[src/rtl/alu_pkg.sv]
// alu_pkg: shared types and constants for the 8-bit ALU datapath and its
// issue controller.
//   op_code_e : 3-bit ALU operation encoding
//   cmd_t     : one buffered request {op, a, b, tag}
//   pack_cmd  : builds a cmd_t from raw request fields
package alu_pkg;

    localparam int ALU_OPND_W    = 8;
    localparam int ALU_RES_W     = 16;
    localparam int ALU_OP_W      = 3;
    // Widest request tag the command entry can carry; the controller's TAG_W
    // must not exceed this.
    localparam int CMD_TAG_MAX_W = 16;

    typedef enum logic [ALU_OP_W-1:0] {
        ADD  = 3'd0,
        SUB  = 3'd1,
        MUL  = 3'd2,
        OR   = 3'd3,
        XOR  = 3'd4,
        AND  = 3'd5,
        NAND = 3'd6,
        NOR  = 3'd7
    } op_code_e;

    typedef struct packed {
        op_code_e                 op;
        logic [ALU_OPND_W-1:0]    a;
        logic [ALU_OPND_W-1:0]    b;
        logic [CMD_TAG_MAX_W-1:0] tag;
    } cmd_t;

    function automatic cmd_t pack_cmd(
        input logic [ALU_OP_W-1:0]      op,
        input logic [ALU_OPND_W-1:0]    a,
        input logic [ALU_OPND_W-1:0]    b,
        input logic [CMD_TAG_MAX_W-1:0] tag
    );
        cmd_t c;
        c.op  = op_code_e'(op);
        c.a   = a;
        c.b   = b;
        c.tag = tag;
        return c;
    endfunction

endpackage

[src/rtl/sync_fifo.sv]
// sync_fifo: single-clock FIFO with registered occupancy count.
// Ports:
//   clk, rst      : clock, synchronous active-high reset (empties the FIFO)
//   push, din     : write request and data; ignored while full
//   pop, dout     : read request and head data (dout valid while !empty);
//                   pop is ignored while empty
//   full, empty   : occupancy flags derived from count
//   count         : number of stored entries, 0..DEPTH
// Push and pop in the same cycle are both honoured; a pop does not make room
// for a same-cycle push when the FIFO is full.
module sync_fifo #(
    parameter int WIDTH = 8,
    parameter int DEPTH = 4
) (
    input  logic                   clk,
    input  logic                   rst,
    input  logic                   push,
    input  logic [WIDTH-1:0]       din,
    input  logic                   pop,
    output logic [WIDTH-1:0]       dout,
    output logic                   full,
    output logic                   empty,
    output logic [$clog2(DEPTH):0] count
);

    localparam int AW = $clog2(DEPTH);
    localparam int CW = AW + 1;

    logic [WIDTH-1:0] mem [DEPTH];
    logic [AW-1:0]    wr_ptr;
    logic [AW-1:0]    rd_ptr;
    logic             do_push;
    logic             do_pop;

    assign full    = (count == CW'(DEPTH));
    assign empty   = (count == '0);
    assign do_push = push && !full;
    assign do_pop  = pop && !empty;
    assign dout    = mem[rd_ptr];

    // Storage carries no reset; only pointers and count define contents.
    always_ff @(posedge clk) begin
        if (do_push) begin
            mem[wr_ptr] <= din;
        end
    end

    // DEPTH is a power of two, so the pointers wrap naturally.
    always_ff @(posedge clk) begin
        if (rst) begin
            wr_ptr <= '0;
            rd_ptr <= '0;
            count  <= '0;
        end else begin
            if (do_push) begin
                wr_ptr <= wr_ptr + 1'b1;
            end
            if (do_pop) begin
                rd_ptr <= rd_ptr + 1'b1;
            end
            case ({do_push, do_pop})
                2'b10:   count <= count + 1'b1;
                2'b01:   count <= count - 1'b1;
                default: count <= count;
            endcase
        end
    end

endmodule

[src/rtl/alu_issue_ctrl.sv]
// alu_issue_ctrl: command/response front end for the 8-bit ALU.
// Requests are buffered in a command FIFO and issued to the ALU one per cycle
// through registered alu_op_code/alu_a/alu_b. The ALU registers its result
// one cycle after issue; the controller captures it one cycle later and
// returns it with the originating tag through a response FIFO.
// Ports:
//   clk, rst                         : clock, synchronous active-high reset
//   cmd_valid/cmd_ready              : request handshake
//   cmd_op, cmd_a, cmd_b, cmd_tag    : request payload
//   alu_op_code, alu_a, alu_b        : registered ALU inputs
//   alu_result                       : registered ALU output
//   rsp_valid/rsp_ready              : response handshake
//   rsp_result, rsp_tag              : response payload
//   busy                             : work queued, in flight or unread
//
// Handshakes: a transfer happens at a rising edge where valid && ready are
// both high. The source holds its payload stable while valid is high and the
// transfer has not happened; ready never depends on valid in this block.
module alu_issue_ctrl
    import alu_pkg::*;
#(
    parameter int CMD_DEPTH = 4,
    parameter int RES_DEPTH = 4,
    parameter int TAG_W     = 4
) (
    input  logic                  clk,
    input  logic                  rst,
    input  logic                  cmd_valid,
    output logic                  cmd_ready,
    input  logic [ALU_OP_W-1:0]   cmd_op,
    input  logic [ALU_OPND_W-1:0] cmd_a,
    input  logic [ALU_OPND_W-1:0] cmd_b,
    input  logic [TAG_W-1:0]      cmd_tag,
    output logic [ALU_OP_W-1:0]   alu_op_code,
    output logic [ALU_OPND_W-1:0] alu_a,
    output logic [ALU_OPND_W-1:0] alu_b,
    input  logic [ALU_RES_W-1:0]  alu_result,
    output logic                  rsp_valid,
    input  logic                  rsp_ready,
    output logic [ALU_RES_W-1:0]  rsp_result,
    output logic [TAG_W-1:0]      rsp_tag,
    output logic                  busy
);

    localparam int CMD_CNT_W = $clog2(CMD_DEPTH) + 1;
    localparam int RSP_CNT_W = $clog2(RES_DEPTH) + 1;
    localparam int RSP_W     = ALU_RES_W + TAG_W;

    // Command side
    cmd_t                 cmd_din;
    cmd_t                 cmd_head;
    logic                 cmd_push;
    logic                 cmd_full;
    logic                 cmd_empty;
    logic [CMD_CNT_W-1:0] cmd_count;

    // Issue pipeline: v1/t1 mark the op whose operands sit on the ALU inputs,
    // v2/t2 mark the op whose result sits in the ALU result register.
    logic                 issue;
    logic                 v1;
    logic                 v2;
    logic [TAG_W-1:0]     t1;
    logic [TAG_W-1:0]     t2;
    logic [RSP_CNT_W:0]   credit_used;

    // Response side
    logic                 rsp_push;
    logic                 rsp_pop;
    logic                 rsp_full;
    logic                 rsp_empty;
    logic [RSP_CNT_W-1:0] rsp_count;
    logic [RSP_W-1:0]     rsp_din;
    logic [RSP_W-1:0]     rsp_dout;

    // ------------------------------------------------------------------
    // Command FIFO
    // ------------------------------------------------------------------
    assign cmd_ready = !cmd_full;
    assign cmd_push  = cmd_valid && cmd_ready;
    assign cmd_din   = pack_cmd(cmd_op, cmd_a, cmd_b, CMD_TAG_MAX_W'(cmd_tag));

    sync_fifo #(
        .WIDTH ($bits(cmd_t)),
        .DEPTH (CMD_DEPTH)
    ) u_cmd_fifo (
        .clk   (clk),
        .rst   (rst),
        .push  (cmd_push),
        .din   (cmd_din),
        .pop   (issue),
        .dout  (cmd_head),
        .full  (cmd_full),
        .empty (cmd_empty),
        .count (cmd_count)
    );

    // ------------------------------------------------------------------
    // Credit check: every op in flight already owns a response slot, so an
    // op may only issue when held + in-flight responses leave a free slot.
    // Only current-cycle occupancy counts; a same-cycle response pop does
    // not lend a slot, which keeps this path free of rsp_ready.
    // ------------------------------------------------------------------
    always_comb begin
        credit_used = {1'b0, rsp_count}
                    + {{RSP_CNT_W{1'b0}}, v1}
                    + {{RSP_CNT_W{1'b0}}, v2};
        issue       = !cmd_empty && (credit_used < (RSP_CNT_W + 1)'(RES_DEPTH));
    end

    // ------------------------------------------------------------------
    // ALU input registers and valid/tag pipeline. The ALU inputs hold their
    // last value when nothing issues; v1 = 0 marks them as stale.
    // ------------------------------------------------------------------
    always_ff @(posedge clk) begin
        if (rst) begin
            alu_op_code <= '0;
            alu_a       <= '0;
            alu_b       <= '0;
            v1          <= 1'b0;
            v2          <= 1'b0;
            t1          <= '0;
            t2          <= '0;
        end else begin
            v1 <= issue;
            v2 <= v1;
            t2 <= t1;
            if (issue) begin
                alu_op_code <= cmd_head.op;
                alu_a       <= cmd_head.a;
                alu_b       <= cmd_head.b;
                t1          <= cmd_head.tag[TAG_W-1:0];
            end
        end
    end

    // ------------------------------------------------------------------
    // Response FIFO. alu_result is captured only when v2 marks it as the
    // result of an issued op, so stale ALU output after reset never escapes.
    // ------------------------------------------------------------------
    assign rsp_push = v2;
    assign rsp_din  = {alu_result, t2};
    assign rsp_pop  = rsp_valid && rsp_ready;

    sync_fifo #(
        .WIDTH (RSP_W),
        .DEPTH (RES_DEPTH)
    ) u_rsp_fifo (
        .clk   (clk),
        .rst   (rst),
        .push  (rsp_push),
        .din   (rsp_din),
        .pop   (rsp_pop),
        .dout  (rsp_dout),
        .full  (rsp_full),
        .empty (rsp_empty),
        .count (rsp_count)
    );

    assign rsp_valid             = !rsp_empty;
    assign {rsp_result, rsp_tag} = rsp_dout;

    assign busy = !cmd_empty | v1 | v2 | !rsp_empty;

    // Signals kept for observability but not needed by the datapath.
    logic unused_state;
    assign unused_state = ^{cmd_count, rsp_full, cmd_head.tag};

endmodule

[config.mk]
export PLATFORM = ihp-sg13g2
export DESIGN_NAME = alu_issue_ctrl
export DESIGN_NICKNAME = d
export VERILOG_FILES = /design/src/rtl/alu_pkg.sv /design/src/rtl/sync_fifo.sv /design/src/rtl/alu_issue_ctrl.sv
export SDC_FILE = /design/constraint.sdc
export NUM_CORES = 1
export LEC_CHECK = 0
export BUFFER_PORTS_ARGS = -buffer_cell sg13g2_buf_2
export CORE_MARGIN = 20
export CORE_UTILIZATION = 42
export CTS_BUF_LIST = sg13g2_buf_16
export DETAILED_ROUTE_END_ITERATION = 7
export MAX_ROUTING_LAYER = Metal4
export PLACE_DENSITY = 0.73
export SLEW_MARGIN = 20
export SYNTH_ARGS = -nofsm -noshare
export SYNTH_HDL_FRONTEND = slang
export SYNTH_HIERARCHICAL = 1
export SYNTH_SLANG_ARGS = --single-unit
[constraint.sdc]
create_clock -name clk -period 1.5 [get_ports clk]
set_input_delay 0 -clock clk [delete_from_list [all_inputs] [get_ports clk]]
set_output_delay 0 -clock clk [all_outputs]
set_load 0.005 [all_outputs]
==> flow_summary.yaml, run 1 <==
floorplanning:
  taps: 0
  num_rows: 54
  initial_core_util_pct: 42.9
  core_area_um2: 42500
  ios: 85
  die_h_um: 249
  die_x_um: 249
  dieArea_um2: 61800
power:
  power.leakage_nw: 1420
  comb_power_share_pct: 11.6
  p_int_mw: 14.2
  vdd_drop_max_v: 0.00696
  pwr-share-clk_pct: 29.4
  switching_share_pct: 16.1
  pwr-share-seq_pct: 59.1
  p_per_area_nw_per_um2: 750
  p_sw_mw: 2.72
drt:
  drc: 0
  dr.pass1.iters: 4
  wirelength_um: 28600
  drt-initial-drc-count: 187
  avgViaCountPerCell: 5.36
  vias: 5622
  drtAntennaViolNets: 0
  wl_per_cell_um: 27.3
sta:
  final.setup.tns_ns: 0
  worst_pin_slew_ns: 0.353
  grt_setup_unrepaired: "false"
  clock.fmax_mhz: 728
  drv_fanout: 0
  worst_slack_ns: 0.126
  hold_viol_final: 0
  maxSlewHeadroom_pct: 85.9
  finalCriticalPeriod_ns: 1.37
  setup_violations: 0
  min_period_over_period_pct: 91.6
  drv_slew: 0
  fin_skew_ns: 0.00286
final_layout:
  final_cells: 1048
  multi_input_area_um2: 6600
  final_nets: 1092
  n_antenna_cell: 0
  fillers: 2135
  area_delta_synth_final_pct: 23.6
  design_area_um2: 22600
  drive_above_1_share_pct: 16.6
  seqCellArea_um2: 10700
place:
  post-dp-hpwl_um: 21500
  pre_cts_slack_ns: 0.0864
  dp_cells: 974
  port_buffers: 84
  dpl_cell_area_um2: 20400
  place.gp.congestion: 0.613
grt:
  antenna_found_initial: 0
  metal4_usage_pct: 0
  metal2_usage_pct: 15.5
  grt_pass1_wl_um: 44500
  grt_pass1_vias: 6474
  grt_busiest_layer: "Metal2"
  grt.overflow.total: 0
  grt_use_total_pct: 8.50
  metal3_usage_pct: 9.63
  grt_max_degree: 9
worst_hold_path:
  worstHoldPathType: "input port to register"
  min_path_cells: 3
  min_to: "alu_a[6]$_SDFFE_PP0P_"
  worst_hold_startpoint: "rst"
critical_path:
  crit_type: "register to register"
  ff2ff_path_depth: 8
  start_kind: "register"
  r2r-start: "u_cmd_fifo/count[2]$_SDFFE_PP0P_"
  reg2reg_to: "u_cmd_fifo/mem[0][19]$_DFFE_PP_"
  crit_chain: "nand2b_2 -> nor2_1 -> nor2b_1 -> o21ai_1 -> nor3_2 -> buf_1 -> buf_8 -> mux2_1"
  worstPathArrival_ns: 1.50
  slowest_delay_ns: 0.22
  cp_slowest_cell: "dfrbpq_1"
  r2r_setup_slack_ns: 0.13
  critical_path_required_ns: 1.62
  endpoint_kind: "register"
  cp_max_fo: 8
logic_synthesis:
  syn_area_per_cell_um2: 28.0
  ys_warn_count: 5
  synthCells: 653
  netlist_area_um2: 18300
cts:
  clkSinkCount: 219
  clock_latency_ns: 0.25
  clk_path_buf_depth: 3
  cts_root_buf: "buf_16"
  cts_tree: "done"
  cts.htree.levels: 2
  cts.clk_slew.worst_paths_ns: 0.02
  cts-buffers-inserted: 33
status:
  outcome: "finished clean"
run:
  drv_cap: 0
## layout by cell type (no fill, tap or decap)
cell type,n
buf_16,34
nor4_1,3
or3_2,2
xor2_1,4
mux2_1,176
nand2b_2,2
nand3b_1,6
nor3_1,3
buf_2,92
dlygate4sd3_1,39
buf_1,46
buf_8,5
inv_1,7
or2_1,1
o21ai_1,8
mux2_2,21
dfrbpq_1,219
nor2_1,13
xnor2_1,3
nor2b_1,55
and4_2,1
nor3_2,5
nand2b_1,4
a21oi_1,10
and3_1,1
and2_1,2
nor2_2,1
nand2_1,6
nand3_1,4
or3_1,1
a221oi_1,1
tiehi,219
mux4_1,43
buf_4,11
## sequential cells by signal, indices dropped and copies added, names as in the netlist, 3 cells and up, named ones only
signal            cells
u_rsp_fifo/mem       80
alu_a                 8
u_cmd_fifo/count      3
u_cmd_fifo/mem       92
t2                    4
t1                    4
alu_b                 8
u_rsp_fifo/count      3
alu_op_code           3
## per-stage QoR
step | power, mW | util (%) | hold slack, ns
after detailed placement | 12.0 | 47.9 | 0.222
after global placement | 11.9 | 47.9 | 0.218
after global routing | 17.5 | 53.1 | 0.0988
after CTS | 17.0 | 53.0 | 0.0825
final | 16.9 | 53.1 | 0.0967
after floorplan | 11.4 | - | 0.0527
## timing repair
item / in CTS / in global routing
setup buffers: 0 / 1
hold buffers: 39 / 0
resized for setup: 0 / 1
endpoints found under the hold margin: 156 / 0
endpoints found under the setup margin: 0 / 38
## layer usage
layer | vias to the layer above | wire length, um | part of all wire [%]
Metal1 | 3148 | - | -
Metal2 | 2466 | 16200 | 57
Metal3 | 8 | 12400 | 43
Metal4 | 0 | 23 | 0.080
Metal5 | - | 0 | 0
## power groups by stage
| stage | sequential [mW] | clock [mW] | combinational [mW] |
|---|---|---|---|
| 5_1_grt | 10.1 | 5.24 | 2.14 |
| 3_5_place_dp | 10.1 | 0 | 1.89 |
| 6_report | 10.0 | 4.97 | 1.96 |
| 4_1_cts | 10.0 | 5.03 | 1.97 |
| 3_3_place_gp | 10.0 | 0 | 1.86 |
| 2_1_floorplan | 9.88 | 0 | 1.47 |
## worst max path at each step
stage | startpoint | to | slack (ns)
3_3_place_gp | u_cmd_fifo/count[2]$_SDFFE_PP0P_ | u_cmd_fifo/mem[1][18]$_DFFE_PP_ | 0.12
3_5_place_dp | u_cmd_fifo/count[2]$_SDFFE_PP0P_ | u_cmd_fifo/mem[1][27]$_DFFE_PP_ | 0.09
2_1_floorplan | u_rsp_fifo/count[0]$_SDFFE_PP0P_ | u_cmd_fifo/count[0]$_SDFFE_PP0P_ | 0.08
6_report | u_cmd_fifo/count[2]$_SDFFE_PP0P_ | u_cmd_fifo/mem[0][19]$_DFFE_PP_ | 0.13
5_1_grt | u_cmd_fifo/count[2]$_SDFFE_PP0P_ | u_cmd_fifo/mem[3][17]$_DFFE_PP_ | 0.01
4_1_cts | u_cmd_fifo/count[2]$_SDFFE_PP0P_ | u_cmd_fifo/mem[1][29]$_DFFE_PP_ | 0.07
## cell type report
class,count,share of cell area [%]
tie cells,219,7.04
flip-flops and latches,219,47.5
inverters,7,0.169
multi-input cells,376,29.2
clock buffers,34,6.83
repair buffers,193,9.23
## critical path: cells and delay by family (launching register included)
| family | cells | cell delay, ns |
|---|---|---|
| AO/OA/AOI/OAI | 1 | 0.17 |
| buffers and inverters | 2 | 0.36 |
| flip-flops | 1 | 0.22 |
| multiplexers | 1 | 0.17 |
| AND/OR/NAND/NOR | 4 | 0.33 |
(Power assumes the default switching activity.)
==> run 2: changes to the inputs <==
Settings changed: CELL_PAD_IN_SITES_DETAIL_PLACEMENT set to 0, CELL_PAD_IN_SITES_GLOBAL_PLACEMENT set to 1, PLACE_DENSITY 0.73 to 0.81.
==> flow_summary.yaml, run 2 (same netlist as run 1, synthesis figures left out) <==
critical_path:
  crit_type: "register to register"
  r2r_setup_slack_ns: 0.14
  critical_path_required_ns: 1.62
  worstPathArrival_ns: 1.49
  cp_max_fo: 6
  endpoint_kind: "register"
  start_kind: "register"
floorplanning:
  num_rows: 54
  dieArea_um2: 61800
  initial_core_util_pct: 42.9
  die_h_um: 249
  ios: 85
  die_x_um: 249
  taps: 0
  core_area_um2: 42500
run:
  drv_cap: 0
final_layout:
  largestRegisters: "u_cmd_fifo/mem (92), u_rsp_fifo/mem (80)"
  final_nets: 1091
  area_delta_synth_final_pct: 23.5
  fillers: 2186
  layout_common_cells: "219 x dfrbpq_1, 219 x tiehi, 176 x mux2_1, 104 x buf_2, 55 x nor2b_1"
  regMostFlops: "u_cmd_fifo/mem"
  largest_reg_flops: 92
  drive_above_1_share_pct: 17.1
  n_antenna_cell: 0
  final_util_pct: 53.0
sta:
  worst_pin_slew_ns: 0.381
  drv_slew: 0
  hold_viol_final: 0
  finalCriticalPeriod_ns: 1.36
  fin_skew_ns: 0.00425
  maxSlewHeadroom_pct: 84.8
  min_period_over_period_pct: 90.8
  setup_violations: 0
  grt_setup_unrepaired: "false"
  clock.fmax_mhz: 734
  final.setup.tns_ns: 0
  fin_hold_ws_ns: 0.0369
  drv_fanout: 0
drt:
  drc: 0
  metal3_length_um: 12000
  vias: 5626
  dr.pass1.iters: 5
  top_layer_used: "Metal4"
  metal4WireLength_um: 59
  avgViaCountPerCell: 5.37
  drt-initial-drc-count: 193
  wl_metal2_um: 15700
  wl_per_cell_um: 26.5
  drtAntennaViolNets: 0
  wirelength_um: 27800
cts:
  cts.htree.levels: 2
  clk_path_buf_depth: 3
  clkSinkCount: 219
  cts-buffers-inserted: 33
  cts_root_buf: "buf_16"
  cts_tree: "done"
  clock_latency_ns: 0.24
  cts.clk_slew.worst_paths_ns: 0.03
grt:
  grt_pass1_wl_um: 43800
  grt_use_total_pct: 8.27
  grt_max_degree: 9
  grt.overflow.total: 0
  antenna_found_initial: 0
  grt_pass1_vias: 6488
power:
  vdd_drop_max_v: 0.00679
  power.leakage_nw: 1420
  p_per_area_nw_per_um2: 748
place:
  port_buffers: 84
  post-dp-hpwl_um: 21000
  place.gp.congestion: 0.605
worst_hold_path:
  worstHoldPathType: "input port to register"
status:
  outcome: "finished clean"
run 2: cell types whose count changed in the layout (fill, tap and decap cells not counted):
cell and delta:
or2_2 +1, buf_1 -5, buf_2 +12, or2_1 -1
buf_8 +2, buf_4 -10
run 2: path summary, 6_finish.rpt:
check / startpoint / to / cells after the start
hold reg to reg: t1[3]$_SDFFE_PP0P_ / t2[3]$_SDFF_PP0_ / 1
hold / removal: rst / alu_op_code[2]$_SDFFE_PP0P_ / 3
setup / recovery: u_cmd_fifo/count[2]$_SDFFE_PP0P_ / u_cmd_fifo/mem[3][3]$_DFFE_PP_ / 8
setup reg to reg: u_cmd_fifo/count[2]$_SDFFE_PP0P_ / u_cmd_fifo/mem[3][3]$_DFFE_PP_ / 8
run 2: timing repair:
action,CTS,global route
hold endpoints to repair,156,0
setup endpoints to repair,0,25
hold buffers,39,0
gates resized for setup,0,3
setup buffers,0,0
run 2: layout make-up:
class,count,area (um2),area share [%]
clock buffer,34,1540,6.84
multi-input combinational,376,6600,29.3
sequential,219,10700,47.6
timing repair buffer,192,2060,9.12
tie,219,1590,7.05
inverter,7,38.1,0.169
run 2: layer usage:
metal / GRT usage, % / vias up
Metal3: 9.43 / 14
Metal4: 0 / 0
Metal1: - / 3135
Metal2: 15.1 / 2477
Metal5: - / -
run 2: per-stage QoR:
step / cell area [um2] / instances / worst slack (ns) / power (mW)
4_1_cts: 22500 / 1047 / 0.0735 / 17.0
2_1_floorplan: 19800 / 869 / 0.0763 / 11.4
5_1_grt: 22600 / 1047 / 0.0382 / 17.4
6_report: 22600 / 1047 / 0.137 / 16.9
3_3_place_gp: 20400 / 974 / 0.0943 / 11.9
3_5_place_dp: 20400 / 974 / 0.0848 / 11.9
run 2: report_power, final:
group          switching, mW  internal [mW]  total, mW
logic                  0.590           1.34       1.93
clock network           1.65           3.29       4.95
registers              0.428           9.56       9.99
run 2: worst max-delay path, stage by stage, from the launching register on:
cell	delay [ns]
dfrbpq_1	0.24
nand2b_2	0.10
nor2_1	0.09
nor2b_1	0.07
and2_1	0.08
o21ai_1	0.08
or2_2	0.19
buf_1	0.19
mux2_1	0.20
==> run 3: changes to the inputs <==
--- a/config.mk
+++ b/config.mk
@@ -14,8 +14,7 @@
 export DETAILED_ROUTE_END_ITERATION = 7
 export MAX_ROUTING_LAYER = Metal4
-export PLACE_DENSITY = 0.81
+export PLACE_DENSITY = 0.83
 export SLEW_MARGIN = 20
 export SYNTH_ARGS = -nofsm -noshare
 export SYNTH_HDL_FRONTEND = slang
-export SYNTH_HIERARCHICAL = 1
 export SYNTH_SLANG_ARGS = --single-unit
==> constraint.sdc (replaced) <==
create_clock -name clk -period 1.5 [get_ports clk]
set_input_delay 0.15 -clock clk [delete_from_list [all_inputs] [get_ports clk]]
set_output_delay 0.15 -clock clk [all_outputs]
set_load 0.005 [all_outputs]
==> flow_summary.yaml, run 3 <==
status:
  outcome: "finished clean"
cts:
  clk_path_buf_depth: 3
  postCtsSetupBuffers: 0
  cts.clk_slew.worst_paths_ns: 0.03
  cts_hold_buf: 0
  cts_tree: "done"
  clock_latency_ns: 0.24
  cts.htree.levels: 2
  cts_resized: 0
  cts-buffers-inserted: 33
  cts_root_buf: "buf_16"
  clkSinkCount: 217
logic_synthesis:
  netlist_top_cells_area: "dfrbpq_1 61%, mux2_1 18%, mux4_1 9.4%"
  netlist_area_um2: 17400
  syn_area_per_cell_um2: 27.2
  synthCells: 642
  yosysMostFrequentCell: "dfrbpq_1"
  ys_seq_area_share_pct: 60.9
  synth_cell_type_count: 37
  ys_ff_latch: 217
  ys_warn_count: 1
  yosys.area.top_type: "dfrbpq_1"
  synth_top_area_share_pct: 60.9
  synth_common_cells: "217 x dfrbpq_1, 173 x mux2_1, 46 x nand2_1, 43 x mux4_1, 25 x a21oi_1"
  synth-main-ff-cell: "dfrbpq_1"
grt:
  antenna_found_initial: 0
  grt_max_degree: 9
  grt_pass1_vias: 6120
  grt_pass1_wl_um: 41200
  grt_use_total_pct: 8.22
  grt.overflow.total: 0
critical_path:
  worstPathArrival_ns: 1.48
  critical_path.top_delay_family: "simple AND/OR/NAND/NOR gates"
  critical_path_required_ns: 1.63
  cp_max_fo: 8
  crit_chain: "nor2_2 -> a21oi_2 -> nand3b_1 -> buf_1 -> mux2_1"
  crit_type: "register to register"
  cp_slowest_cell: "nand3b_1"
  r2r_setup_slack_ns: 0.15
  path_buf_inv: 1
  endpoint_kind: "register"
  start_kind: "register"
  slowest_delay_ns: 0.28
floorplanning:
  ios: 85
  num_rows: 53
  initial_core_util_pct: 42.8
  die_x_um: 244
  dieArea_um2: 59500
  core_area_um2: 40800
  die_h_um: 244
  taps: 0
sta:
  setup_violations: 0
  drv_slew: 0
  fin_skew_ns: 0.00384
  fin_hold_ws_ns: 0.121
  finalCriticalPeriod_ns: 1.35
  maxSlewHeadroom_pct: 88.5
  hold_viol_final: 0
  worst_pin_slew_ns: 0.289
  final.setup.tns_ns: 0
  clock.fmax_mhz: 739
  grt_setup_unrepaired: "false"
  min_period_over_period_pct: 90.2
  drv_fanout: 0
drt:
  drtAntennaViolNets: 0
  drc: 0
  drt-initial-drc-count: 171
  wirelength_um: 26300
  vias: 5289
  wl_per_cell_um: 26.7
  dr.pass1.iters: 4
  avgViaCountPerCell: 5.37
power:
  power.leakage_nw: 1370
  comb_power_share_pct: 19.9
  vdd_drop_max_v: 0.00618
  pwr-share-clk_pct: 24.1
  p_sw_mw: 3.94
  pwr-share-seq_pct: 56.0
  p_int_mw: 16.6
  p_per_area_nw_per_um2: 963
  switching_share_pct: 19.2
final_layout:
  largest_reg_flops: 92
  area_delta_synth_final_pct: 22.0
  drive_above_1_share_pct: 15.9
  fillers: 2139
  layout_common_cells: "217 x dfrbpq_1, 217 x tiehi, 173 x mux2_1, 103 x buf_2, 46 x nand2_1"
  multi_input_area_um2: 6150
  regMostFlops: "u_cmd_fifo.mem"
  largestRegisters: "u_cmd_fifo.mem (92), u_rsp_fifo.mem (80)"
  n_antenna_cell: 0
  final_nets: 1028
  seqCellArea_um2: 10600
run:
  drv_cap: 0
place:
  place.gp.congestion: 0.606
  post-dp-hpwl_um: 19700
  port_buffers: 84
worst_hold_path:
  worstHoldPathType: "input port to register"
[run 3: worst paths after layout]
path	start	cells past startpoint	end
setup / recovery	u_cmd_fifo.count[0]$_SDFFE_PP0P_	5	u_cmd_fifo.mem[2][3]$_DFFE_PP_
hold / removal	cmd_b[1]	2	u_cmd_fifo.mem[3][5]$_DFFE_PP_
setup reg to reg	u_cmd_fifo.count[0]$_SDFFE_PP0P_	5	u_cmd_fifo.mem[2][3]$_DFFE_PP_
hold reg to reg	t1[1]$_SDFFE_PP0P_	2	t2[1]$_SDFF_PP0_
[run 3: power by group through the flow]
| stage | clock, mW | combinational [mW] | sequential, mW |
|---|---|---|---|
| global route | 5.21 | 4.50 | 11.7 |
| detailed placement | 0 | 4.12 | 11.6 |
| CTS | 5.02 | 4.17 | 11.5 |
| floorplan | 0 | 3.19 | 11.2 |
| finish | 4.94 | 4.08 | 11.5 |
| global placement | 0 | 4.08 | 11.5 |
[run 3: stage by stage]
stage / cell area, um2 / power (mW) / instances / setup WS [ns] / util [%]
floorplan: 19000 / 14.4 / 858 / 0.359 / -
global placement: 19700 / 15.6 / 950 / 0.162 / 48.4
detailed placement: 19700 / 15.7 / 950 / 0.141 / 48.4
CTS: 21300 / 20.7 / 985 / 0.0352 / 52.2
global route: 21300 / 21.4 / 985 / 0.0155 / 52.2
finish: 21300 / 20.5 / 985 / 0.147 / 52.2
[run 3: cell families (layout without fill, tap and decap cells)]
kind of cell | Yosys count | count (layout) | synth area share [%]
other cells | 1 | 217 | 0.0416
flops | 217 | 217 | 60.9
xor+xnor | 10 | 10 | 0.832
mux | 219 | 219 | 27.7
compound gates | 36 | 36 | 2.04
buf+inv | 62 | 189 | 3.81
simple gates | 97 | 97 | 4.64
[run 3: cell type report]
cell class / count / share of cell area [%]
inverters: 15 / 0.392
multi-input cells: 362 / 28.9
tie cells: 217 / 7.40
flip-flops and latches: 217 / 49.9
clock buffers: 34 / 7.24
repair buffers: 139 / 6.14
clock inverters: 1 / 0.0256
[run 3: worst reg2reg max path: stages, from the launching register on]
cell	delay (ns)
dfrbpq_1	0.27
nor2_2	0.09
a21oi_2	0.18
nand3b_1	0.28
buf_1	0.24
mux2_1	0.17
[run 3: routing by layer]
metal	vias to the layer above	track usage, %	wire length, um
Metal1	2977	-	-
Metal5	-	-	0
Metal3	18	9.51	11600
Metal2	2294	14.8	14600
Metal4	0	0	126
